The PDK used here is IHP SG13G2 with a modified .lib file: the timing, capacitance and power values were changed, while the .lef, .gds and wire RC files are unchanged. All results below are for the modified .lib, and differ from what the original PDK gives.

==> config.mk <==
export PLATFORM = ihp-sg13g2
export DESIGN_NAME = image_resize_avg
export DESIGN_NICKNAME = d
export VERILOG_FILES = /design/src/rtl/image_resize_avg_pkg.sv /design/src/rtl/image_resize_avg_key_falling_edge_sync.sv /design/src/rtl/image_resize_avg.sv
export SDC_FILE = /design/constraint.sdc
export NUM_CORES = 1
export LEC_CHECK = 0
export ABC_CLOCK_PERIOD_IN_PS = 2240
export BUFFER_PORTS_ARGS = -buffer_cell sg13g2_buf_2
export CORE_ASPECT_RATIO = 1.5
export CORE_UTILIZATION = 52
export DETAILED_ROUTE_END_ITERATION = 16
export LIB_FILES = /design/modified/sg13g2_stdcell_typ_1p20V_25C.lib
export PLACE_DENSITY = 0.77
export SLEW_MARGIN = 20
export SYNTH_ARGS = -nofsm -noshare
export SYNTH_HDL_FRONTEND = slang
export SYNTH_SLANG_ARGS = --single-unit
==> constraint.sdc <==
create_clock -name clk -period 2.24 [get_ports clk]
set_clock_uncertainty 0.05 [all_clocks]
set_input_delay 0.448 -clock clk [delete_from_list [all_inputs] [get_ports clk]]
set_output_delay 0.448 -clock clk [all_outputs]
set_load 0.01 [all_outputs]
==> src/rtl/image_resize_avg_pkg.sv <==
// Shared constants and state encoding for the block-average frame downscaler.
package image_resize_avg_pkg;

    localparam int SRC_W_DEF = 640;
    localparam int SRC_H_DEF = 480;
    localparam int BLK_DEF   = 16;
    localparam int OUT_W     = SRC_W_DEF / BLK_DEF;
    localparam int OUT_H     = SRC_H_DEF / BLK_DEF;
    localparam int ADDR_W    = 23;

    typedef enum logic [1:0] {
        IDLE  = 2'd0,
        ISSUE = 2'd1,
        DRAIN = 2'd2,
        DONE  = 2'd3
    } state_t;

endpackage

==> src/rtl/image_resize_avg_key_falling_edge_sync.sv <==
// Two-flop synchronizer for the active-low start key plus a one-cycle falling-edge pulse.
module key_falling_edge_sync (
    input  logic clk,
    input  logic rst,
    input  logic key,
    output logic fall
);

    logic sync_1_reg;
    logic sync_2_reg;
    logic prev_reg;

    // Flops idle high so an un-pressed key never produces a pulse out of reset.
    always_ff @(posedge clk or posedge rst) begin
        if (rst) begin
            sync_1_reg <= 1'b1;
            sync_2_reg <= 1'b1;
            prev_reg   <= 1'b1;
        end else begin
            sync_1_reg <= key;
            sync_2_reg <= sync_1_reg;
            prev_reg   <= sync_2_reg;
        end
    end

    assign fall = prev_reg & ~sync_2_reg;

endmodule

==> src/rtl/image_resize_avg.sv <==
// Reads one frame through the SDRAM read port and stores the average of every
// BLK x BLK pixel block in the out[][] register array.
module image_resize_avg
    import image_resize_avg_pkg::*;
#(
    parameter int SRC_W     = SRC_W_DEF,
    parameter int SRC_H     = SRC_H_DEF,
    parameter int BLK       = BLK_DEF,
    parameter int READ_LAT  = 2,
    parameter int BASE_ADDR = 0
) (
    input  logic              clk,
    input  logic              rst,
    input  logic              KEY_2,
    input  logic [7:0]        Read_DATA2,
    output logic              start_resize,
    output logic [ADDR_W-1:0] read_addr_resize
);

    localparam int OW  = SRC_W / BLK;
    localparam int OH  = SRC_H / BLK;
    localparam int PW  = (BLK > 1) ? $clog2(BLK) : 1;
    localparam int BXW = (OW > 1) ? $clog2(OW) : 1;
    localparam int BYW = (OH > 1) ? $clog2(OH) : 1;
    localparam int DW  = (READ_LAT > 1) ? $clog2(READ_LAT) : 1;

    localparam logic [PW-1:0]  PIX_LAST   = PW'(BLK - 1);
    localparam logic [BXW-1:0] BX_LAST    = BXW'(OW - 1);
    localparam logic [BYW-1:0] BY_LAST    = BYW'(OH - 1);
    localparam logic [DW-1:0]  DRAIN_LAST = DW'(READ_LAT - 1);

    state_t state_reg;
    state_t state_next;

    logic [PW-1:0]       pixel_x;
    logic [PW-1:0]       pixel_y;
    logic [BXW-1:0]      block_x;
    logic [BYW-1:0]      block_y;
    logic [DW-1:0]       drain_cnt_reg;
    logic [READ_LAT-1:0] vld_reg;
    logic [15:0]         acc_reg;
    logic [7:0]          out [OH][OW];

    logic              start_pulse;
    logic              issue;
    logic              last_pixel;
    logic              drain_last;
    logic              last_block;
    logic              block_done;
    logic [7:0]        block_avg;
    logic [ADDR_W-1:0] addr_calc;

    key_falling_edge_sync u_key_sync (
        .clk  (clk),
        .rst  (rst),
        .key  (KEY_2),
        .fall (start_pulse)
    );

    assign last_pixel = (pixel_x == PIX_LAST) && (pixel_y == PIX_LAST);
    assign drain_last = (drain_cnt_reg == DRAIN_LAST);
    assign last_block = (block_x == BX_LAST) && (block_y == BY_LAST);
    assign block_done = (state_reg == DRAIN) && drain_last;

    assign addr_calc = ADDR_W'(32'(BASE_ADDR)
                     + (32'(block_y) * 32'(BLK) + 32'(pixel_y)) * 32'(SRC_W)
                     + 32'(block_x) * 32'(BLK) + 32'(pixel_x));

    // The last pixel of the block is still on the bus at the drain-exit edge,
    // so it is folded in directly instead of through the accumulator.
    assign block_avg = 8'((acc_reg + {8'd0, Read_DATA2}) >> 8);

    always_ff @(posedge clk or posedge rst) begin
        if (rst) begin
            state_reg <= IDLE;
        end else begin
            state_reg <= state_next;
        end
    end

    always_comb begin
        state_next = state_reg;
        case (state_reg)
            IDLE:    if (start_pulse) state_next = ISSUE;
            ISSUE:   if (last_pixel) state_next = DRAIN;
            DRAIN:   if (drain_last) state_next = last_block ? DONE : ISSUE;
            DONE:    state_next = IDLE;
            default: state_next = IDLE;
        endcase
    end

    always_comb begin
        start_resize     = 1'b0;
        issue            = 1'b0;
        read_addr_resize = '0;
        case (state_reg)
            ISSUE: begin
                start_resize     = 1'b1;
                issue            = 1'b1;
                read_addr_resize = addr_calc;
            end
            DRAIN: begin
                start_resize     = 1'b1;
                read_addr_resize = addr_calc;
            end
            default: begin
                start_resize     = 1'b0;
            end
        endcase
    end

    // Pixel/block counters: pixels advance in ISSUE, hold at the last pixel
    // through DRAIN, and roll to the next block on the drain-exit edge.
    always_ff @(posedge clk or posedge rst) begin
        if (rst) begin
            pixel_x <= '0;
            pixel_y <= '0;
            block_x <= '0;
            block_y <= '0;
        end else if (issue && !last_pixel) begin
            if (pixel_x != PIX_LAST) begin
                pixel_x <= pixel_x + PW'(1);
            end else begin
                pixel_x <= '0;
                pixel_y <= pixel_y + PW'(1);
            end
        end else if (block_done) begin
            pixel_x <= '0;
            pixel_y <= '0;
            if (block_x == BX_LAST) begin
                block_x <= '0;
                block_y <= (block_y == BY_LAST) ? '0 : block_y + BYW'(1);
            end else begin
                block_x <= block_x + BXW'(1);
            end
        end
    end

    always_ff @(posedge clk or posedge rst) begin
        if (rst) begin
            drain_cnt_reg <= '0;
        end else if (state_reg == DRAIN) begin
            drain_cnt_reg <= drain_last ? '0 : drain_cnt_reg + DW'(1);
        end else begin
            drain_cnt_reg <= '0;
        end
    end

    always_ff @(posedge clk or posedge rst) begin
        if (rst) begin
            vld_reg <= '0;
        end else begin
            vld_reg[0] <= issue;
            for (int i = 1; i < READ_LAT; i++) begin
                vld_reg[i] <= vld_reg[i-1];
            end
        end
    end

    always_ff @(posedge clk or posedge rst) begin
        if (rst) begin
            acc_reg <= '0;
        end else if (block_done) begin
            acc_reg <= '0;
        end else if (vld_reg[READ_LAT-1]) begin
            acc_reg <= acc_reg + {8'd0, Read_DATA2};
        end
    end

    always_ff @(posedge clk or posedge rst) begin
        if (rst) begin
            for (int r = 0; r < OH; r++) begin
                for (int c = 0; c < OW; c++) begin
                    out[r][c] <= '0;
                end
            end
        end else if (block_done) begin
            out[block_y][block_x] <= block_avg;
        end
    end

endmodule

==> ihp-sg13g2_excerpts/config.mk <==
# Excerpt of ihp-sg13g2/config.mk
# The design's config.mk overrides what is set with ?=.
export DONT_USE_CELLS += \
sg13g2_lgcp_1 \
sg13g2_sighold \
sg13g2_slgcp_1 \
sg13g2_dfrbp_2
export CORE_MARGIN ?= 17.5
export PLACE_DENSITY ?= 0.65
export MIN_ROUTING_LAYER    ?= Metal2
export MAX_ROUTING_LAYER    ?= Metal5
==> ihp-sg13g2_excerpts/tech.lef <==
# Excerpt of ihp-sg13g2/lef/sg13g2_tech.lef
LAYER Metal1
  TYPE ROUTING ;
  DIRECTION HORIZONTAL ;
  PITCH 0.42 ;
  WIDTH 0.16 ;
END Metal1
LAYER Metal2
  TYPE ROUTING ;
  DIRECTION VERTICAL ;
  PITCH 0.48 ;
  WIDTH 0.20 ;
END Metal2
LAYER Metal3
  TYPE ROUTING ;
  DIRECTION HORIZONTAL ;
  PITCH 0.42 ;
  WIDTH 0.20 ;
END Metal3
LAYER Metal4
  TYPE ROUTING ;
  DIRECTION VERTICAL ;
  PITCH 0.48 ;
  WIDTH 0.20 ;
END Metal4
LAYER Metal5
  TYPE ROUTING ;
  DIRECTION HORIZONTAL ;
  PITCH 0.42 ;
  WIDTH 0.20 ;
END Metal5
# Excerpt of ihp-sg13g2/lef/sg13g2_stdcell.lef
SITE CoreSite
  CLASS CORE ;
  SIZE 0.48 BY 3.78 ;
END CoreSite
==> ihp-sg13g2_excerpts/setRC.tcl <==
# Excerpt of ihp-sg13g2/setRC.tcl
# kohm/um and pF/um, for estimates until the routed wires are extracted.
set_layer_rc -layer Metal2 -resistance 2.53519E-03 -capacitance 1.69121E-04
set_layer_rc -layer Metal3 -resistance 1.54329E-03 -capacitance 1.82832E-04
set_layer_rc -layer Metal4 -resistance 6.31424E-04 -capacitance 1.66454E-04
set_layer_rc -layer Metal5 -resistance 6.84051E-04 -capacitance 8.57431E-05
set_wire_rc -signal -resistance 2.07259E-03 -capacitance 1.73072E-04
set_wire_rc -clock -resistance 2.48603E-03 -capacitance 1.44812E-04
==> ihp-sg13g2_excerpts/modified/cells.lib <==
/* modified .lib: these are not the original PDK's values */
/* Excerpt of the modified library that the flow read. It holds, for a selection of cell families,
   the type with the most total area after synthesis of the first run. Some cells of the worst setup
   path after layout of the first run are included. Some of that path's arcs have their delay table,
   with only the index points near the path's slews and loads. Where several tables fit an arc's
   edges, the slowest sets its delay; tables that set no delay on this path are left out. The other
   tables are samples, cut to their first index points. Other cells, attributes and tables are
   omitted. */
/* /design/modified/sg13g2_stdcell_typ_1p20V_25C.lib (modified) */
library (sg13g2_stdcell_typ_1p20V_25C) {
  delay_model : table_lookup;
  capacitive_load_unit (1,pf);
  leakage_power_unit : "1pW";
  time_unit : "1ns";
  voltage_unit : "1V";
  input_threshold_pct_fall : 50;
  input_threshold_pct_rise : 50;
  nom_voltage : 1.2;
  output_threshold_pct_fall : 50;
  output_threshold_pct_rise : 50;
  slew_lower_threshold_pct_fall : 20;
  slew_lower_threshold_pct_rise : 20;
  slew_upper_threshold_pct_fall : 80;
  slew_upper_threshold_pct_rise : 80;
  power_lut_template (POWER_7x7ds1) {
    variable_1 : input_transition_time;
    variable_2 : total_output_net_capacitance;
  }
  lu_table_template (TIMING_DELAY_7x7ds1) {
    variable_1 : input_net_transition;
    variable_2 : total_output_net_capacitance;
  }
  power_lut_template (passive_POWER_7x1ds1) {
    variable_1 : input_transition_time;
  }
  cell (sg13g2_a21o_1) {
    area : 12.7008;
    pin (X) {
      direction : "output";
      function : "((A1*A2)+B1)";
      timing () {
        related_pin : "A1";
        timing_sense : positive_unate;
        timing_type : combinational;
        when : "!B1";
        cell_rise (TIMING_DELAY_7x7ds1) {
          index_1 ("0.0186, 0.0966, 0.174");
          index_2 ("0.001, 0.0234, 0.039");
          values ( \
            "0.102576, 0.192354, 0.248251", \
            "0.148137, 0.238073, 0.293943", \
            "0.180425, 0.271788, 0.327701" \
          );
        }
      }
    }
    pin (A1) {
      direction : "input";
      capacitance : 0.00274476;
    }
    pin (A2) {
      direction : "input";
      capacitance : 0.00283541;
    }
    pin (B1) {
      direction : "input";
      capacitance : 0.00265795;
    }
  }
  cell (sg13g2_a21oi_1) {
    area : 9.072;
    cell_leakage_power : 137.372;
    pin (Y) {
      direction : "output";
      function : "!((A1*A2)+B1)";
    }
    pin (A1) {
      direction : "input";
      capacitance : 0.00304406;
    }
    pin (A2) {
      direction : "input";
      capacitance : 0.00307998;
    }
    pin (B1) {
      direction : "input";
      capacitance : 0.00290707;
    }
  }
  cell (sg13g2_and2_1) {
    area : 9.072;
    cell_leakage_power : 177.517;
    pin (X) {
      direction : "output";
      function : "(A*B)";
      timing () {
        related_pin : "A";
        timing_sense : positive_unate;
        timing_type : combinational;
        cell_rise (TIMING_DELAY_7x7ds1) {
          index_1 ("0.0186, 0.0966");
          index_2 ("0.001, 0.0234, 0.039");
          values ( \
            "0.0729272, 0.14859, 0.196664", \
            "0.108336, 0.18507, 0.233059" \
          );
        }
      }
    }
    pin (A) {
      direction : "input";
      capacitance : 0.00277139;
    }
    pin (B) {
      direction : "input";
      capacitance : 0.00276437;
    }
  }
  cell (sg13g2_buf_16) {
    area : 45.36;
    pin (X) {
      direction : "output";
      function : "A";
      timing () {
        related_pin : "A";
        timing_sense : positive_unate;
        timing_type : combinational;
        cell_rise (TIMING_DELAY_7x7ds1) {
          index_1 ("0.0186, 0.0966");
          index_2 ("0.001, 0.3744");
          values ( \
            "0.0694023, 0.161128", \
            "0.116076, 0.209282" \
          );
        }
      }
    }
    pin (A) {
      direction : "input";
      capacitance : 0.0184139;
    }
  }
  cell (sg13g2_buf_8) {
    area : 23.5872;
    cell_leakage_power : 1198.35;
    pin (X) {
      direction : "output";
      function : "A";
    }
    pin (A) {
      direction : "input";
      capacitance : 0.00925104;
    }
  }
  cell (sg13g2_dfrbpq_1) {
    area : 48.9888;
    cell_leakage_power : 469.675;
    pin (Q) {
      direction : "output";
      function : "IQ";
    }
    pin (CLK) {
      direction : "input";
      capacitance : 0.00307434;
      internal_power () {
        rise_power (passive_POWER_7x1ds1) {
          index_1 ("0.0186, 0.0966, 0.174");
          values ( \
            "0.0142504, 0.013752, 0.0137861" \
          );
        }
      }
    }
    pin (D) {
      direction : "input";
      capacitance : 0.00157578;
    }
    pin (RESET_B) {
      direction : "input";
      capacitance : 0.00564619;
    }
    ff (IQ,IQN) {
      clear : "RESET_B'";
      clocked_on : "CLK";
      next_state : "D";
    }
  }
  cell (sg13g2_dfrbpq_2) {
    area : 50.8032;
    pin (Q) {
      direction : "output";
      function : "IQ";
      timing () {
        related_pin : "CLK";
        timing_sense : non_unate;
        timing_type : rising_edge;
        cell_rise (TIMING_DELAY_7x7ds1) {
          index_1 ("0.0186, 0.0966");
          index_2 ("0.001, 0.0468");
          values ( \
            "0.187576, 0.267954", \
            "0.229631, 0.309999" \
          );
        }
      }
    }
    pin (CLK) {
      direction : "input";
      capacitance : 0.00308476;
    }
    pin (D) {
      direction : "input";
      capacitance : 0.00157984;
    }
    pin (RESET_B) {
      direction : "input";
      capacitance : 0.0056951;
    }
    ff (IQ,IQN) {
      clear : "RESET_B'";
      clocked_on : "CLK";
      next_state : "D";
    }
  }
  cell (sg13g2_inv_1) {
    area : 5.4432;
    cell_leakage_power : 81.2741;
    pin (Y) {
      direction : "output";
      function : "!(A)";
      timing () {
        related_pin : "A";
        timing_sense : negative_unate;
        timing_type : combinational;
        cell_rise (TIMING_DELAY_7x7ds1) {
          index_1 ("0.0186, 0.0966, 0.174");
          index_2 ("0.001, 0.0234");
          values ( \
            "0.0292019, 0.120554", \
            "0.0565634, 0.180878", \
            "0.0702322, 0.228663" \
          );
        }
      }
    }
    pin (A) {
      direction : "input";
      capacitance : 0.00335492;
    }
  }
  cell (sg13g2_mux2_1) {
    area : 18.144;
    cell_leakage_power : 470.507;
    pin (X) {
      direction : "output";
      function : "(!S*A0)+(S*A1)";
      timing () {
        related_pin : "A0";
        timing_sense : positive_unate;
        timing_type : combinational;
        cell_rise (TIMING_DELAY_7x7ds1) {
          index_1 ("0.0186, 0.0966, 0.174");
          index_2 ("0.001, 0.0234, 0.039");
          values ( \
            "0.106535, 0.201764, 0.261622", \
            "0.154424, 0.250102, 0.31009", \
            "0.187012, 0.283894, 0.344075" \
          );
        }
      }
    }
    pin (A0) {
      direction : "input";
      capacitance : 0.0030308;
    }
    pin (A1) {
      direction : "input";
      capacitance : 0.00314422;
    }
    pin (S) {
      direction : "input";
      capacitance : 0.00550484;
    }
  }
  cell (sg13g2_nand2_1) {
    area : 7.2576;
    cell_leakage_power : 149.492;
    pin (Y) {
      direction : "output";
      function : "!(A*B)";
    }
    pin (A) {
      direction : "input";
      capacitance : 0.00343426;
    }
    pin (B) {
      direction : "input";
      capacitance : 0.00354396;
    }
  }
  cell (sg13g2_nand4_1) {
    area : 10.8864;
    pin (Y) {
      direction : "output";
      function : "!(A*B*C*D)";
      timing () {
        related_pin : "A";
        timing_sense : negative_unate;
        timing_type : combinational;
        cell_fall (TIMING_DELAY_7x7ds1) {
          index_1 ("0.0966, 0.174");
          index_2 ("0.001, 0.0234, 0.039");
          values ( \
            "0.0907793, 0.293756, 0.427787", \
            "0.110856, 0.329992, 0.464866" \
          );
        }
      }
    }
    pin (A) {
      direction : "input";
      capacitance : 0.00341653;
    }
    pin (B) {
      direction : "input";
      capacitance : 0.0035823;
    }
    pin (C) {
      direction : "input";
      capacitance : 0.00360459;
    }
    pin (D) {
      direction : "input";
      capacitance : 0.00356921;
    }
  }
  cell (sg13g2_nor2_1) {
    area : 7.2576;
    cell_leakage_power : 97.0205;
    pin (Y) {
      direction : "output";
      function : "!(A+B)";
    }
    pin (A) {
      direction : "input";
      capacitance : 0.00425695;
    }
    pin (B) {
      direction : "input";
      capacitance : 0.00408668;
    }
  }
  cell (sg13g2_nor3_2) {
    area : 16.3296;
    pin (Y) {
      direction : "output";
      function : "!(A+B+C)";
      timing () {
        related_pin : "B";
        timing_sense : negative_unate;
        timing_type : combinational;
        cell_rise (TIMING_DELAY_7x7ds1) {
          index_1 ("0.0186, 0.0966, 0.174, 0.3294");
          index_2 ("0.001, 0.0468");
          values ( \
            "0.0963993, 0.401399", \
            "0.132973, 0.444747", \
            "0.154669, 0.483766", \
            "0.181507, 0.558267" \
          );
        }
      }
    }
    pin (A) {
      direction : "input";
      capacitance : 0.00806357;
    }
    pin (B) {
      direction : "input";
      capacitance : 0.00805252;
    }
    pin (C) {
      direction : "input";
      capacitance : 0.00780059;
    }
  }
  cell (sg13g2_o21ai_1) {
    area : 9.072;
    cell_leakage_power : 172.23;
    pin (Y) {
      direction : "output";
      function : "!((A1+A2)*B1)";
      timing () {
        related_pin : "B1";
        timing_sense : negative_unate;
        timing_type : combinational;
        when : "(!A1 * A2)";
        cell_fall (TIMING_DELAY_7x7ds1) {
          index_1 ("0.0186, 0.0966, 0.174");
          index_2 ("0.001, 0.0234, 0.039");
          values ( \
            "0.0369443, 0.151759, 0.229519", \
            "0.0620956, 0.199535, 0.278465", \
            "0.0754514, 0.240376, 0.32466" \
          );
        }
      }
      internal_power () {
        related_pin : "B1";
        rise_power (POWER_7x7ds1) {
          index_1 ("0.0186, 0.0966, 0.174");
          index_2 ("0.001, 0.0234");
          values ( \
            "0.00155353, 0.00202463", \
            "0.00141284, 0.00180812", \
            "0.00154886, 0.00167542" \
          );
        }
      }
    }
    pin (A1) {
      direction : "input";
      capacitance : 0.00377614;
    }
    pin (A2) {
      direction : "input";
      capacitance : 0.00374147;
    }
    pin (B1) {
      direction : "input";
      capacitance : 0.00359479;
    }
  }
  cell (sg13g2_or2_1) {
    area : 9.072;
    cell_leakage_power : 176.938;
    pin (X) {
      direction : "output";
      function : "(A+B)";
      timing () {
        related_pin : "A";
        timing_sense : positive_unate;
        timing_type : combinational;
        cell_rise (TIMING_DELAY_7x7ds1) {
          index_1 ("0.0186, 0.0966, 0.174");
          index_2 ("0.001, 0.0234");
          values ( \
            "0.0901867, 0.195746", \
            "0.149649, 0.256045", \
            "0.187995, 0.295782" \
          );
        }
      }
    }
    pin (A) {
      direction : "input";
      capacitance : 0.00353031;
    }
    pin (B) {
      direction : "input";
      capacitance : 0.00328488;
    }
  }
  cell (sg13g2_tielo) {
    area : 7.2576;
    cell_leakage_power : 100.077;
    pin (L_LO) {
      direction : "output";
      function : "0";
    }
  }
  cell (sg13g2_xnor2_1) {
    area : 14.5152;
    cell_leakage_power : 381.743;
    pin (Y) {
      direction : "output";
      function : "!(A^B)";
      timing () {
        related_pin : "B";
        timing_sense : positive_unate;
        timing_type : combinational;
        when : "A";
        cell_fall (TIMING_DELAY_7x7ds1) {
          index_1 ("0.0186, 0.0966");
          index_2 ("0.001, 0.0234, 0.039");
          values ( \
            "0.0841697, 0.190932, 0.26537", \
            "0.121631, 0.231217, 0.305912" \
          );
        }
      }
      internal_power () {
        related_pin : "B";
        rise_power (POWER_7x7ds1) {
          index_1 ("0.0186, 0.0966");
          index_2 ("0.001, 0.0234");
          values ( \
            "0.0113752, 0.0113279", \
            "0.010893, 0.0111184" \
          );
        }
      }
    }
    pin (A) {
      direction : "input";
      capacitance : 0.00736454;
    }
    pin (B) {
      direction : "input";
      capacitance : 0.00666569;
    }
  }
}
# results with the modified .lib
## Word-level counts from Yosys, hierarchy flattened

Cells that the tools add are included.

- Register bits: 25
- Input port bits: 11
- Output and inout bits: 24

- Add/sub/neg operators: 8
- Multiply operators: 1
- Eq/ne operators: 12
- Multiplexer cells: 17
- Bitwise logic cells: 3
- Reduce and logical (&&, ||, !) cells: 12

Operators with widths:

| cell | number |
|---|---|
| $add 21x4->22 | 1 |
| $mux 22 | 1 |
| $add 20x10->21 | 1 |
| $mux 4 | 5 |
| $mul 10x3->13 const B | 1 |
| $add 9x4->10 | 1 |
| $add 4x1->4 const B | 2 |
| $eq 4x4->1 const B | 2 |
| $mux 2 | 4 |
| $ne 2x2->1 const B | 4 |
| $pmux 2 s4 | 1 |
| $add 6x1->6 const B | 1 |
| $eq 6x6->1 const B | 1 |
| $mux 6 | 1 |
| $reduce_and 3->1 | 2 |
| $add 5x1->5 const B | 1 |
| $eq 5x5->1 const B | 1 |
| $mux 5 | 1 |
| $eq 2x2->1 const B | 2 |
| $logic_and 1x1->1 | 4 |
| $mux 1 | 4 |
| $ne 4x4->1 const B | 1 |
| $reduce_and 2->1 | 2 |
| $eq 2x1->1 const B | 1 |
| other kinds (7) | 8 |

## Depth between registers and ports, before layout

Gate-level depths: netlist of the first run.

- Depth in word-level cells: 6
- Mapped depth: 9

## Hierarchy

Synthesis of the first run repeated with hierarchy kept, for this count alone.

- Cells, all modules: 275
- Area total of the unflattened synthesis: 3657.6 sq um

By module, submodules not included:

| module | instances | cells an instance | area an instance (sq um) |
|---|---|---|---|
| image_resize_avg | 1 | 269 | 3487.1 |
| key_falling_edge_sync | 1 | 6 | 170.6 |

## Least setup slack after synthesis of the first run

No wires, ideal clock.

- Path kind: register to output
- Start point: register pixel_y[1]
- End point: output read_addr_resize[18]
- Arrival time: 1.956 ns
- Data required time: 1.742 ns
- Slack: -0.214 ns
- Stages on the path, launching flop included: 9
- Cells stage by stage: dfrbpq_1 > buf_16 > a21oi_1 > o21ai_1 > xnor2_1 > nor3_2 > nand4_1 > or2_1 > a221oi_1

- Word-level cells in the longest chain between the ends: 5

RTL lines:

| element | RTL line | RTL |
|---|---|---|
| start: declaration | image_resize_avg.sv:36 | `logic [PW-1:0] pixel_y;` |
| start signal: assignment | image_resize_avg.sv:125 | `pixel_y <= pixel_y + PW'(1);` |
| $add 9x4->10 | image_resize_avg.sv:66 | `+ (32'(block_y) * 32'(BLK) + 32'(pixel_y)) * 32'(SRC_W)` |
| $mul 10x3->13 | image_resize_avg.sv:66 |  |
| $add 20x10->21 | image_resize_avg.sv:67 | `+ 32'(block_x) * 32'(BLK) + 32'(pixel_x));` |
| $add 21x4->22 | image_resize_avg.sv:67 |  |
| $mux 22 | image_resize_avg.sv:96 | `case (state_reg)` |
| end: declaration | image_resize_avg.sv:17 | `output logic [ADDR_W-1:0] read_addr_resize` |

Every way passes these cells.

## Final worst setup path of the first run

- Start point: register pixel_y[1]
- End point: output read_addr_resize[16]

Same word-level chain as after synthesis.

## Use of the excerpt's cells after synthesis of the first run

Instances and area:

| cell | number | area of all instances (sq um) |
|---|---|---|
| dfrbpq_1 | 25 | 1224.7 |
| o21ai_1 | 37 | 335.7 |
| xnor2_1 | 18 | 261.3 |
| nand2_1 | 23 | 166.9 |
| a21oi_1 | 16 | 145.2 |
| and2_1 | 14 | 127.0 |
| buf_8 | 5 | 117.9 |
| nor2_1 | 16 | 116.1 |
| a21o_1 | 8 | 101.6 |
| nand4_1 | 9 | 98.0 |
| buf_16 | 2 | 90.7 |
| inv_1 | 13 | 70.8 |
| or2_1 | 6 | 54.4 |
| mux2_1 | 2 | 36.3 |
| nor3_2 | 1 | 16.3 |
| tielo | 1 | 7.3 |
| types not in the excerpt (16) | 59 | 609.6 |
| all cells | 255 | 3579.7 |

## Cell delays on the worst setup path of the routed design of the first run

With extracted wires. A load is pins plus wire; the timer also models wire resistance, so a delay can differ from the table's value at that load.

- Path kind: register to output
- Clock arrival at the launching flip-flop: 0.2593 ns

Arcs:

| cell | arc | edge in and out | wire delay to the input (ns) | slew at the input (ns) | load (pF) | cell delay (ns) | arrival at the output (ns) |
|---|---|---|---|---|---|---|---|
| dfrbpq_2 | CLK->Q | rise->rise | 0.0000 | 0.0622 | 0.0347 | 0.2696 | 0.5289 |
| buf_8 | A->X | rise->rise | 0.0011 | 0.0908 | 0.0287 | 0.1262 | 0.6562 |
| buf_16 | A->X | rise->rise | 0.0005 | 0.0374 | 0.0320 | 0.0882 | 0.7450 |
| buf_1 | A->X | rise->rise | 0.0004 | 0.0280 | 0.0034 | 0.0754 | 0.8208 |
| a21o_1 | A1->X | rise->rise | 0.0000 | 0.0300 | 0.0053 | 0.1264 | 0.9472 |
| o21ai_1 | B1->Y | rise->fall | 0.0000 | 0.0459 | 0.0087 | 0.0879 | 1.0352 |
| xnor2_1 | B->Y | fall->fall | 0.0002 | 0.0924 | 0.0131 | 0.1788 | 1.2141 |
| nor3_2 | B->Y | fall->rise | 0.0001 | 0.1142 | 0.0090 | 0.1928 | 1.4071 |
| nand4_1 | A->Y | rise->fall | 0.0001 | 0.1494 | 0.0104 | 0.1940 | 1.6012 |
| buf_2 | A->X | fall->fall | 0.0002 | 0.1721 | 0.0182 | 0.1797 | 1.7810 |
| buf_8 | A->X | fall->fall | 0.0002 | 0.0548 | 0.0129 | 0.1048 | 1.8859 |
| o21ai_1 | A1->Y | fall->rise | 0.0001 | 0.0268 | 0.0070 | 0.1355 | 2.0215 |
| a21oi_2 | A2->Y | rise->fall | 0.0000 | 0.1320 | 0.0048 | 0.1094 | 2.1310 |
| buf_2 | A->X | fall->fall | 0.0000 | 0.0685 | 0.0133 | 0.1251 | 2.2561 |

- Arrival time: 2.2563 ns
- Data required time: 1.7420 ns
- Slack: -0.5143 ns

# results with the modified .lib
==> flow_summary.yaml, run 1 <==
die:
  chipWidth_um: 103
  row_count: 26
  floorplan.core_area_um2: 6600
  io_pins: 35
  tapCellCount: 0
  initial_core_util_pct: 54.2
  die_h_um: 137
  dieArea_um2: 14000
sta:
  whs_ns: 0.177
  slew_viol_final: 0
  tightestPinTransition_ns: 0.341
  fmax_ghz: 0.363
  rsz0062_at_grt: "yes"
  hold_viol: 0
  period_share_pct: 123
  slew_headroom_pct: 86.4
  setup_ws_ns: -0.514
  post-route-min-period_ns: 2.75
  drv_fanout: 0
  setup_violations: 9
power_and_ir_drop:
  power_frac_clock_pct: 11.8
  p_comb_share_pct: 26.3
  p_leak_nw: 255
  irDropWorstVdd_mv: 4.42
  powerDensity_nw_per_um2: 364
  swShare_pct: 26.9
  p_total_mw: 1.63
  seq_power_share_pct: 61.9
  switchingPower_uw: 438
  power.internal_mw: 1.19
placement:
  dp_hpwl_um: 5550
  place_congestion: 0.470
  dpl_cell_area_um2: 4140
  port_buffers: 22
  pre_cts_ws_ns: -0.375
clocking:
  cts-root-buf: "buf_4"
  htreeDepth: 2
  cts_tree: "done"
  clock_path_buffers: 2
  cts_hold_buf: 0
  cts_buffers: 5
  clock_sinks: 25
  clk_latency_ns: 0.26
  clk_pin_slew_worst_paths_ns: 0.06
grt:
  antenna_found_initial: 0
  grt_pass1_vias: 1924
  grt_pass1_wl_um: 11700
  overflow: 0
  grt_max_degree: 9
  track_usage_pct: 7.45
drt:
  drc: 0
  drt_iter0_drc: 148
  wire_per_inst_um: 19.8
  drtPass1Iterations: 4
  vias: 2101
  antenna_left: 0
  vias_per_cell: 5.76
  wirelength_um: 7240
final_layout:
  largest_register_ffs: 6
  final_area_um2: 4470
  fillerInstances: 354
  areaGrowthSynthToFinish_pct: 24.7
  final_util_pct: 67.6
  reg.largest.list: "block_x: 6 flops, block_y: 5 flops"
  drive_above_1_share_pct: 15.9
  diodes: 0
  largest-register: "block_x"
  final_nets: 375
  final_common_cell: "buf_1"
  layout_common_cells: "buf_1, o21ai_1, buf_2"
logic_synthesis:
  yosys_warnings: 1
  synth_top_cell_by_area: "dfrbpq_1"
  syn_area_um2: 3580
  seq_area_frac_synth_pct: 34.2
  ys_ff_latch: 25
  synth_area_leaders: "dfrbpq_1, o21ai_1, xnor2_1, nand2_1, a21oi_1"
  avgSynthCellArea_um2: 14.0
  synth_flop_cell: "dfrbpq_1"
  syn_inst: 255
  yosys.area.top_type_share_pct: 34.2
  synth_cell_types: 32
min_path:
  hold_path_class: "register to register"
critical_path:
  cp.required_ns: 1.74
  crit_path_max_fanout: 8
  worst_ep_arrival_time_ns: 2.26
  startpoint_type: "register"
  crit_path_end_kind: "output pin"
  path_class: "register to output pin"
outcome:
  status: "complete, but fails checks"
  failed_checks: "negative setup slack"
job:
  maxCapViolations: 0
synth_stat cells, types with 2 or more instances:
cell type / number
o21ai_1: 37
dfrbpq_1: 25
nand2_1: 23
xnor2_1: 18
a21oi_1: 16
nor2_1: 16
and2_1: 14
inv_1: 13
nor3_1: 11
nand3_1: 10
nand4_1: 9
a21o_1: 8
buf_1: 7
xor2_1: 7
or2_1: 6
buf_8: 5
nand2b_1: 4
a221oi_1: 3
buf_2: 3
nor2b_1: 3
a22oi_1: 2
buf_16: 2
mux2_1: 2
nor4_1: 2
or3_1: 2
power groups by stage:
stage               Combinational, mW  Sequential [mW]  Clock, mW
global placement                0.406             1.02          0
floorplan                       0.303             1.00          0
detailed placement              0.419             1.02          0
CTS                             0.422             1.01      0.194
global route                    0.468             1.01      0.209
finish                          0.428             1.01      0.191
per-stage QoR:
step	instances	setup TNS, ns
after floorplan	258	-0.329
after detailed placement	346	-1.89
after CTS	363	-3.09
after global placement	345	-0.569
after global routing	365	-4.74
final	365	-3.16
worst paths after layout:
| check | from | end | slack [ns] | depth (start not counted) |
|---|---|---|---|---|
| min in group asynchronous | rst | pixel_y[3]$_DFFE_PP0P_ | 0.51 | 2 |
| setup / recovery | pixel_y[1]$_DFFE_PP0P_ | read_addr_resize[16] | -0.51 | 13 |
| max in group asynchronous | rst | block_x[1]$_DFFE_PP0P_ | 1.23 | 3 |
| hold reg to reg | u_key_sync.sync_1_reg$_DFF_PP1_ | u_key_sync.sync_2_reg$_DFF_PP1_ | 0.18 | 0 |
| setup reg to reg | pixel_y[1]$_DFFE_PP0P_ | pixel_y[1]$_DFFE_PP0P_ | 0.27 | 10 |
| hold / removal | u_key_sync.sync_1_reg$_DFF_PP1_ | u_key_sync.sync_2_reg$_DFF_PP1_ | 0.18 | 0 |
kinds of logic (layout without fill, tap and decap cells):
group | count (synthesis) | after routing | synth area share (%)
AND/OR/NAND/NOR | 104 | 104 | 25.7
AO/OA/AOI/OAI | 66 | 66 | 18.1
XOR/XNOR | 25 | 25 | 10.1
other | 1 | 4 | 0.203
multiplexers | 2 | 2 | 1.01
flip-flops | 25 | 25 | 34.2
buffers and inverters | 32 | 139 | 10.6
metal layers:
metal   up-vias  GRT usage [%]  wire length, µm
Metal3       75           8.26             2370
Metal1     1109              -                -
Metal5        -              0                0
Metal4        0              0              380
Metal2      917           24.2             4490
what timing repair did:
action	in CTS	in global routing
setup buffers	11	5
pin swaps	9	3
endpoints found under the setup margin	11	17
gates resized for setup	15	11
critical path, stage by stage (launching register included):
cell and delay, ns:
dfrbpq_2 0.27, buf_8 0.13, buf_16 0.09, buf_1 0.08, a21o_1 0.13, o21ai_1 0.09, xnor2_1 0.18, nor3_2 0.19
nand4_1 0.19, buf_2 0.18, buf_8 0.10, o21ai_1 0.14, a21oi_2 0.11, buf_2 0.13
final cells by class:
class	count	area, µm²	share of cell area (%)
Tie cell	4	29.0	0.650
Multi-Input combinational cell	197	2000	44.9
Clock buffer	5	72.6	1.63
Sequential cell	25	1230	27.5
Inverter	14	79.8	1.79
Timing Repair Buffer	117	1040	23.2
Clock inverter	3	16.3	0.366
(Power assumes the default switching activity.)
==> run 2, diff against run 1 <==
--- a/config.mk
+++ b/config.mk
@@ -5,13 +5,13 @@
 export SDC_FILE = /design/constraint.sdc
 export NUM_CORES = 1
 export LEC_CHECK = 0
-export ABC_CLOCK_PERIOD_IN_PS = 2240
+export ABC_CLOCK_PERIOD_IN_PS = 2300
 export BUFFER_PORTS_ARGS = -buffer_cell sg13g2_buf_2
 export CORE_ASPECT_RATIO = 1.5
 export CORE_UTILIZATION = 52
 export DETAILED_ROUTE_END_ITERATION = 16
 export LIB_FILES = /design/modified/sg13g2_stdcell_typ_1p20V_25C.lib
-export PLACE_DENSITY = 0.77
+export PLACE_DENSITY = 0.79
 export SLEW_MARGIN = 20
 export SYNTH_ARGS = -nofsm -noshare
 export SYNTH_HDL_FRONTEND = slang
==> constraint.sdc (replaced) <==
create_clock -name clk -period 2.3 [get_ports clk]
set_clock_uncertainty 0.05 [all_clocks]
set_input_delay 0.46 -clock clk [delete_from_list [all_inputs] [get_ports clk]]
set_output_delay 0.46 -clock clk [all_outputs]
set_load 0.01 [all_outputs]
# results with the modified .lib
==> flow_summary.yaml, run 2 (synthesis gave the netlist of run 1 again) <==
die:
  chipWidth_um: 103
  dieArea_um2: 14000
  io_pins: 35
  row_count: 26
  initial_core_util_pct: 54.2
  die_h_um: 137
  tapCellCount: 0
  floorplan.core_area_um2: 6600
placement:
  dp_hpwl_um: 5330
  pre_cts_ws_ns: -0.156
  dpl_cell_area_um2: 4050
  place_congestion: 0.466
  port_buffers: 22
sta:
  setup_violations: 8
  setup_ws_ns: -0.367
  fmax_ghz: 0.375
  post-route-min-period_ns: 2.67
  rsz0062_at_grt: "yes"
  slew_headroom_pct: 87.5
  drv_fanout: 0
  slew_viol_final: 0
  period_share_pct: 116
  tightestPinTransition_ns: 0.314
  hold_viol: 0
critical_path:
  worst_ep_arrival_time_ns: 2.16
  crit_family: "simple AND/OR/NAND/NOR gates"
  slowest_delay_ns: 0.27
  r2r_slack_ns: 0.33
  r2r_cells: 7
  crit_buf_inv: 1
  startpoint_type: "register"
  r2r-start: "state_reg[0]$_DFFE_PP0P_"
  cp.required_ns: 1.79
  crit_path_end_kind: "output pin"
  crit_path_max_fanout: 8
  cp_cell_sequence: "o21ai_1, a21oi_1, nor3_2, or3_1, nand4_1, or2_1, a221oi_1, buf_2"
  cp_slowest_cell: "dfrbpq_2"
  path_class: "register to output pin"
  r2r-end: "block_y[4]$_DFFE_PP0P_"
clocking:
  cts_tree: "done"
  clk_latency_ns: 0.24
  htreeDepth: 2
  clock_sinks: 25
  cts_buffers: 5
  cts_hold_buf: 0
  clk_pin_slew_worst_paths_ns: 0.06
  cts-root-buf: "buf_4"
  clock_path_buffers: 2
grt:
  grt_pass1_wl_um: 11100
  overflow: 0
  track_usage_pct: 6.91
  grt_pass1_vias: 1861
  antenna_found_initial: 0
  grt_max_degree: 9
power_and_ir_drop:
  power_frac_clock_pct: 11.3
  seq_power_share_pct: 62.4
  p_comb_share_pct: 26.3
  swShare_pct: 25.9
  p_leak_nw: 272
  power.internal_mw: 1.17
  irDropWorstVdd_mv: 5.46
  switchingPower_uw: 408
  powerDensity_nw_per_um2: 367
final_layout:
  final_area_um2: 4290
  layout_common_cells: "buf_1, o21ai_1, buf_2"
  reg.largest.list: "block_x: 6 flops, block_y: 5 flops"
  final_nets: 355
  final_common_cell: "buf_1"
  diodes: 0
  largest-register: "block_x"
  drive_above_1_share_pct: 16.5
  largest_register_ffs: 6
  areaGrowthSynthToFinish_pct: 19.9
drt:
  vias_per_cell: 5.82
  vias: 2009
  wirelength_um: 6790
  wire_per_inst_um: 19.7
  drtPass1Iterations: 4
  drc: 0
  antenna_left: 0
  drt_iter0_drc: 142
min_path:
  hold_depth: 0
  hold_path_class: "register to register"
  hold_path_end: "u_key_sync.sync_2_reg$_DFF_PP1_"
  min-delay-start: "u_key_sync.sync_1_reg$_DFF_PP1_"
outcome:
  failed_checks: "negative setup slack"
  status: "complete, but fails checks"
job:
  maxCapViolations: 0
==> run 2: cell types whose count changed in the layout (fill, tap and decap cells not counted) <==
cell / change
a21oi_2: -1
dfrbpq_2: +1
inv_2: -1
buf_1: -21
buf_8: +1
inv_1: +1
buf_16: -1
and2_1: +1
dfrbpq_1: -1
buf_2: +1
and2_2: -1
a21oi_1: +1
==> run 2: power groups by stage <==
stage,Combinational (mW),Clock [mW],Sequential (mW)
after floorplan,0.295,0,0.976
after global placement,0.403,0,0.991
after detailed placement,0.410,0,0.995
after CTS,0.416,0.182,0.983
after global routing,0.458,0.199,0.993
final,0.414,0.178,0.983
==> run 2: layout make-up <==
| type | count | area (µm²) |
|---|---|---|
| fill | 362 | 2310 |
| clock inverter | 3 | 16.3 |
| tie | 4 | 29.0 |
| clock buffer | 5 | 72.6 |
| inverter | 14 | 78.0 |
| timing repair buffer | 97 | 871 |
| sequential | 25 | 1230 |
| multi-input combinational | 197 | 2000 |
==> run 2: worst register-to-register path: stages, from the launching register on <==
cell and delay [ns]:
dfrbpq_1 0.24, inv_1 0.14, and4_1 0.29, nand3_1 0.31, nor3_2 0.26, nand2_1 0.21
nor3_1 0.20, o21ai_1 0.14
==> run 2: timing repair <==
item / in CTS / in global routing
hold endpoints to repair: 0 / 0
resized for setup: 14 / 5
setup endpoints to repair: 8 / 11
pin swaps: 16 / 6
setup buffers: 10 / 3
==> run 2: how the worst max path moves through the flow <==
stage,startpoint,to,slack (ns),cells after the start
after floorplan,pixel_y[1]$_DFFE_PP0P_,read_addr_resize[18],-0.11,8
after global placement,pixel_y[3]$_DFFE_PP0P_,read_addr_resize[18],-0.14,8
after detailed placement,pixel_y[3]$_DFFE_PP0P_,read_addr_resize[18],-0.16,8
after global routing,pixel_y[2]$_DFFE_PP0P_,read_addr_resize[18],-0.55,8
after CTS,pixel_y[2]$_DFFE_PP0P_,read_addr_resize[18],-0.36,8
final,pixel_y[3]$_DFFE_PP0P_,read_addr_resize[18],-0.37,8
==> run 2: routing by layer <==
layer,vias up,part of all wire [%],wire length (µm),global-route usage [%]
Metal5,-,0,0,0
Metal4,0,5.8,394,0.256
Metal3,63,34,2300,8.18
Metal2,881,60,4100,21.4
Metal1,1065,-,-,-
==> run 2: stage by stage <==
stage	total power [mW]	cells	setup TNS, ns	hold slack, ns	util [%]
finish	1.58	345	-1.75	0.172	65.0
global route	1.65	345	-3.02	0.179	65.0
CTS	1.58	345	-1.69	0.172	64.8
detailed placement	1.41	328	-0.545	0.161	61.3
global placement	1.39	328	-0.381	0.163	61.3
floorplan	1.27	258	-0.185	0.157	-
==> run 3, diff against run 2 <==
--- a/config.mk
+++ b/config.mk
@@ -7,8 +7,11 @@
 export LEC_CHECK = 0
 export ABC_CLOCK_PERIOD_IN_PS = 2300
 export BUFFER_PORTS_ARGS = -buffer_cell sg13g2_buf_2
+export CELL_PAD_IN_SITES_DETAIL_PLACEMENT = 1
+export CELL_PAD_IN_SITES_GLOBAL_PLACEMENT = 1
 export CORE_ASPECT_RATIO = 1.5
-export CORE_UTILIZATION = 52
+export CORE_MARGIN = 18
+export CORE_UTILIZATION = 40
 export DETAILED_ROUTE_END_ITERATION = 16
 export LIB_FILES = /design/modified/sg13g2_stdcell_typ_1p20V_25C.lib
 export PLACE_DENSITY = 0.79
# results with the modified .lib
==> flow_summary.yaml, run 3 (synthesis gave the netlist of run 1 again) <==
outcome:
  status: "complete, but fails checks"
  failed_checks: "negative setup slack"
sta:
  hold_viol: 0
  post-route-min-period_ns: 2.70
  whs_ns: 0.182
  slew_viol_final: 0
  setup_violations: 7
  fmax_ghz: 0.370
  period_share_pct: 118
  slew_headroom_pct: 85.7
  drv_fanout: 0
  rsz0062_at_grt: "yes"
  tightestPinTransition_ns: 0.358
  setup_ws_ns: -0.404
power_and_ir_drop:
  p_leak_nw: 411
  p_comb_share_pct: 26.9
  seq_power_share_pct: 61.4
  power.internal_mw: 1.17
  power_frac_clock_pct: 11.7
  irDropWorstVdd_mv: 3.79
  swShare_pct: 26.9
  switchingPower_uw: 432
  powerDensity_nw_per_um2: 365
die:
  die_h_um: 152
  io_pins: 35
  chipWidth_um: 113
  row_count: 30
  floorplan.core_area_um2: 8710
  dieArea_um2: 17200
  tapCellCount: 0
  initial_core_util_pct: 41.1
final_layout:
  final_common_cell: "buf_1"
  areaGrowthSynthToFinish_pct: 22.8
  final_area_um2: 4400
  fillerInstances: 678
  largest-register: "block_x"
  final_nets: 367
  diodes: 0
  ff_latch_area_um2: 1230
  largest_register_ffs: 6
  reg.largest.list: "block_x: 6 flops, block_y: 5 flops"
  drive_above_1_share_pct: 17.6
  multi_input_area_um2: 2010
  layout_common_cells: "buf_1, o21ai_1, buf_2"
placement:
  dp_hpwl_um: 6230
  port_buffers: 22
  place_congestion: 0.473
  pre_cts_ws_ns: -0.177
  dpl_cell_area_um2: 4060
critical_path:
  crit_path_max_fanout: 6
  crit_path_end_kind: "output pin"
  r2r_slack_ns: 0.39
  worst_ep_arrival_time_ns: 2.19
  path_class: "register to output pin"
  startpoint_type: "register"
  r2r_cells: 8
  cp.required_ns: 1.79
  r2r-end: "block_y[4]$_DFFE_PP0P_"
  r2r-start: "state_reg[0]$_DFFE_PP0P_"
drt:
  wirelength_um: 8110
  drt_iter0_drc: 90
  drtPass1Iterations: 4
  drc: 0
  vias: 2070
  vias_per_cell: 5.80
  metal4_length_um: 240
  antenna_left: 0
  wire_per_inst_um: 22.7
  wl_metal2_um: 5180
  wl_metal3_um: 2680
clocking:
  cts_buffers: 5
  cts_hold_buf: 0
  htreeDepth: 2
  clock_sinks: 25
  clk_latency_ns: 0.25
  cts_tree: "done"
  cts-root-buf: "buf_4"
  clock_path_buffers: 2
  clk_pin_slew_worst_paths_ns: 0.06
min_path:
  hold_path_end: "u_key_sync.sync_2_reg$_DFF_PP1_"
  hold_path_class: "register to register"
  min-delay-start: "u_key_sync.sync_1_reg$_DFF_PP1_"
  hold_depth: 0
grt:
  antenna_found_initial: 0
  grt_pass1_wl_um: 12600
  grt_pass1_vias: 2035
  track_usage_pct: 6.47
  grt_max_degree: 9
  overflow: 0
job:
  maxCapViolations: 0
[run 3: power by group through the flow]
stage	Sequential (mW)	Clock [mW]	Combinational [mW]
after floorplan	0.976	0	0.295
after global placement	0.993	0	0.408
after detailed placement	0.994	0	0.418
after CTS	0.983	0.192	0.431
after global routing	0.993	0.207	0.479
final	0.984	0.188	0.432
[run 3: timing repair]
item	CTS	global route
setup endpoints to repair	8	12
pin swaps	17	19
setup buffers	14	7
gates resized for setup	11	13
[run 3: per-layer routing]
metal / part of all wire (%) / GRT usage (%) / vias to the layer above
Metal5: 0.099 / 0 / -
Metal4: 3.0 / 0 / 2
Metal3: 33 / 7.62 / 30
Metal2: 64 / 19.4 / 948
Metal1: - / - / 1090
[run 3: worst max path at each step]
stage | from | to | slack, ns | cells after the start
after CTS | pixel_y[2]$_DFFE_PP0P_ | read_addr_resize[18] | -0.39 | 9
after global routing | pixel_y[0]$_DFFE_PP0P_ | read_addr_resize[18] | -0.60 | 8
after detailed placement | pixel_y[3]$_DFFE_PP0P_ | read_addr_resize[16] | -0.18 | 10
after global placement | pixel_y[3]$_DFFE_PP0P_ | read_addr_resize[16] | -0.16 | 10
after floorplan | pixel_y[1]$_DFFE_PP0P_ | read_addr_resize[18] | -0.11 | 8
final | pixel_y[1]$_DFFE_PP0P_ | read_addr_resize[18] | -0.40 | 8
[run 3: worst max-delay path: stages, from the launching register on]
cell and delay, ns:
dfrbpq_2 0.27, or2_1 0.23, nand2_1 0.12, a221oi_1 0.27
or3_1 0.26, nand4_1 0.17, or2_1 0.27, a221oi_1 0.19
buf_2 0.17
[run 3: cell type report]
| class | count | share of cell area, % |
|---|---|---|
| multi-input cells | 197 | 45.8 |
| flip-flops and latches | 25 | 28.1 |
| clock buffers | 5 | 1.65 |
| repair buffers | 109 | 21.6 |
| clock inverters | 3 | 0.371 |
| inverters | 14 | 1.82 |
| tie cells | 4 | 0.660 |
[run 3: metrics by stage]
| step | total power [mW] | std cells | util (%) | TNS [ns] |
|---|---|---|---|---|
| 2_1_floorplan | 1.27 | 258 | - | -0.185 |
| 3_3_place_gp | 1.40 | 329 | 46.6 | -0.454 |
| 3_5_place_dp | 1.41 | 329 | 46.6 | -0.586 |
| 6_report | 1.60 | 357 | 50.5 | -2.12 |
| 4_1_cts | 1.61 | 351 | 49.4 | -1.89 |
| 5_1_grt | 1.68 | 357 | 50.5 | -3.38 |
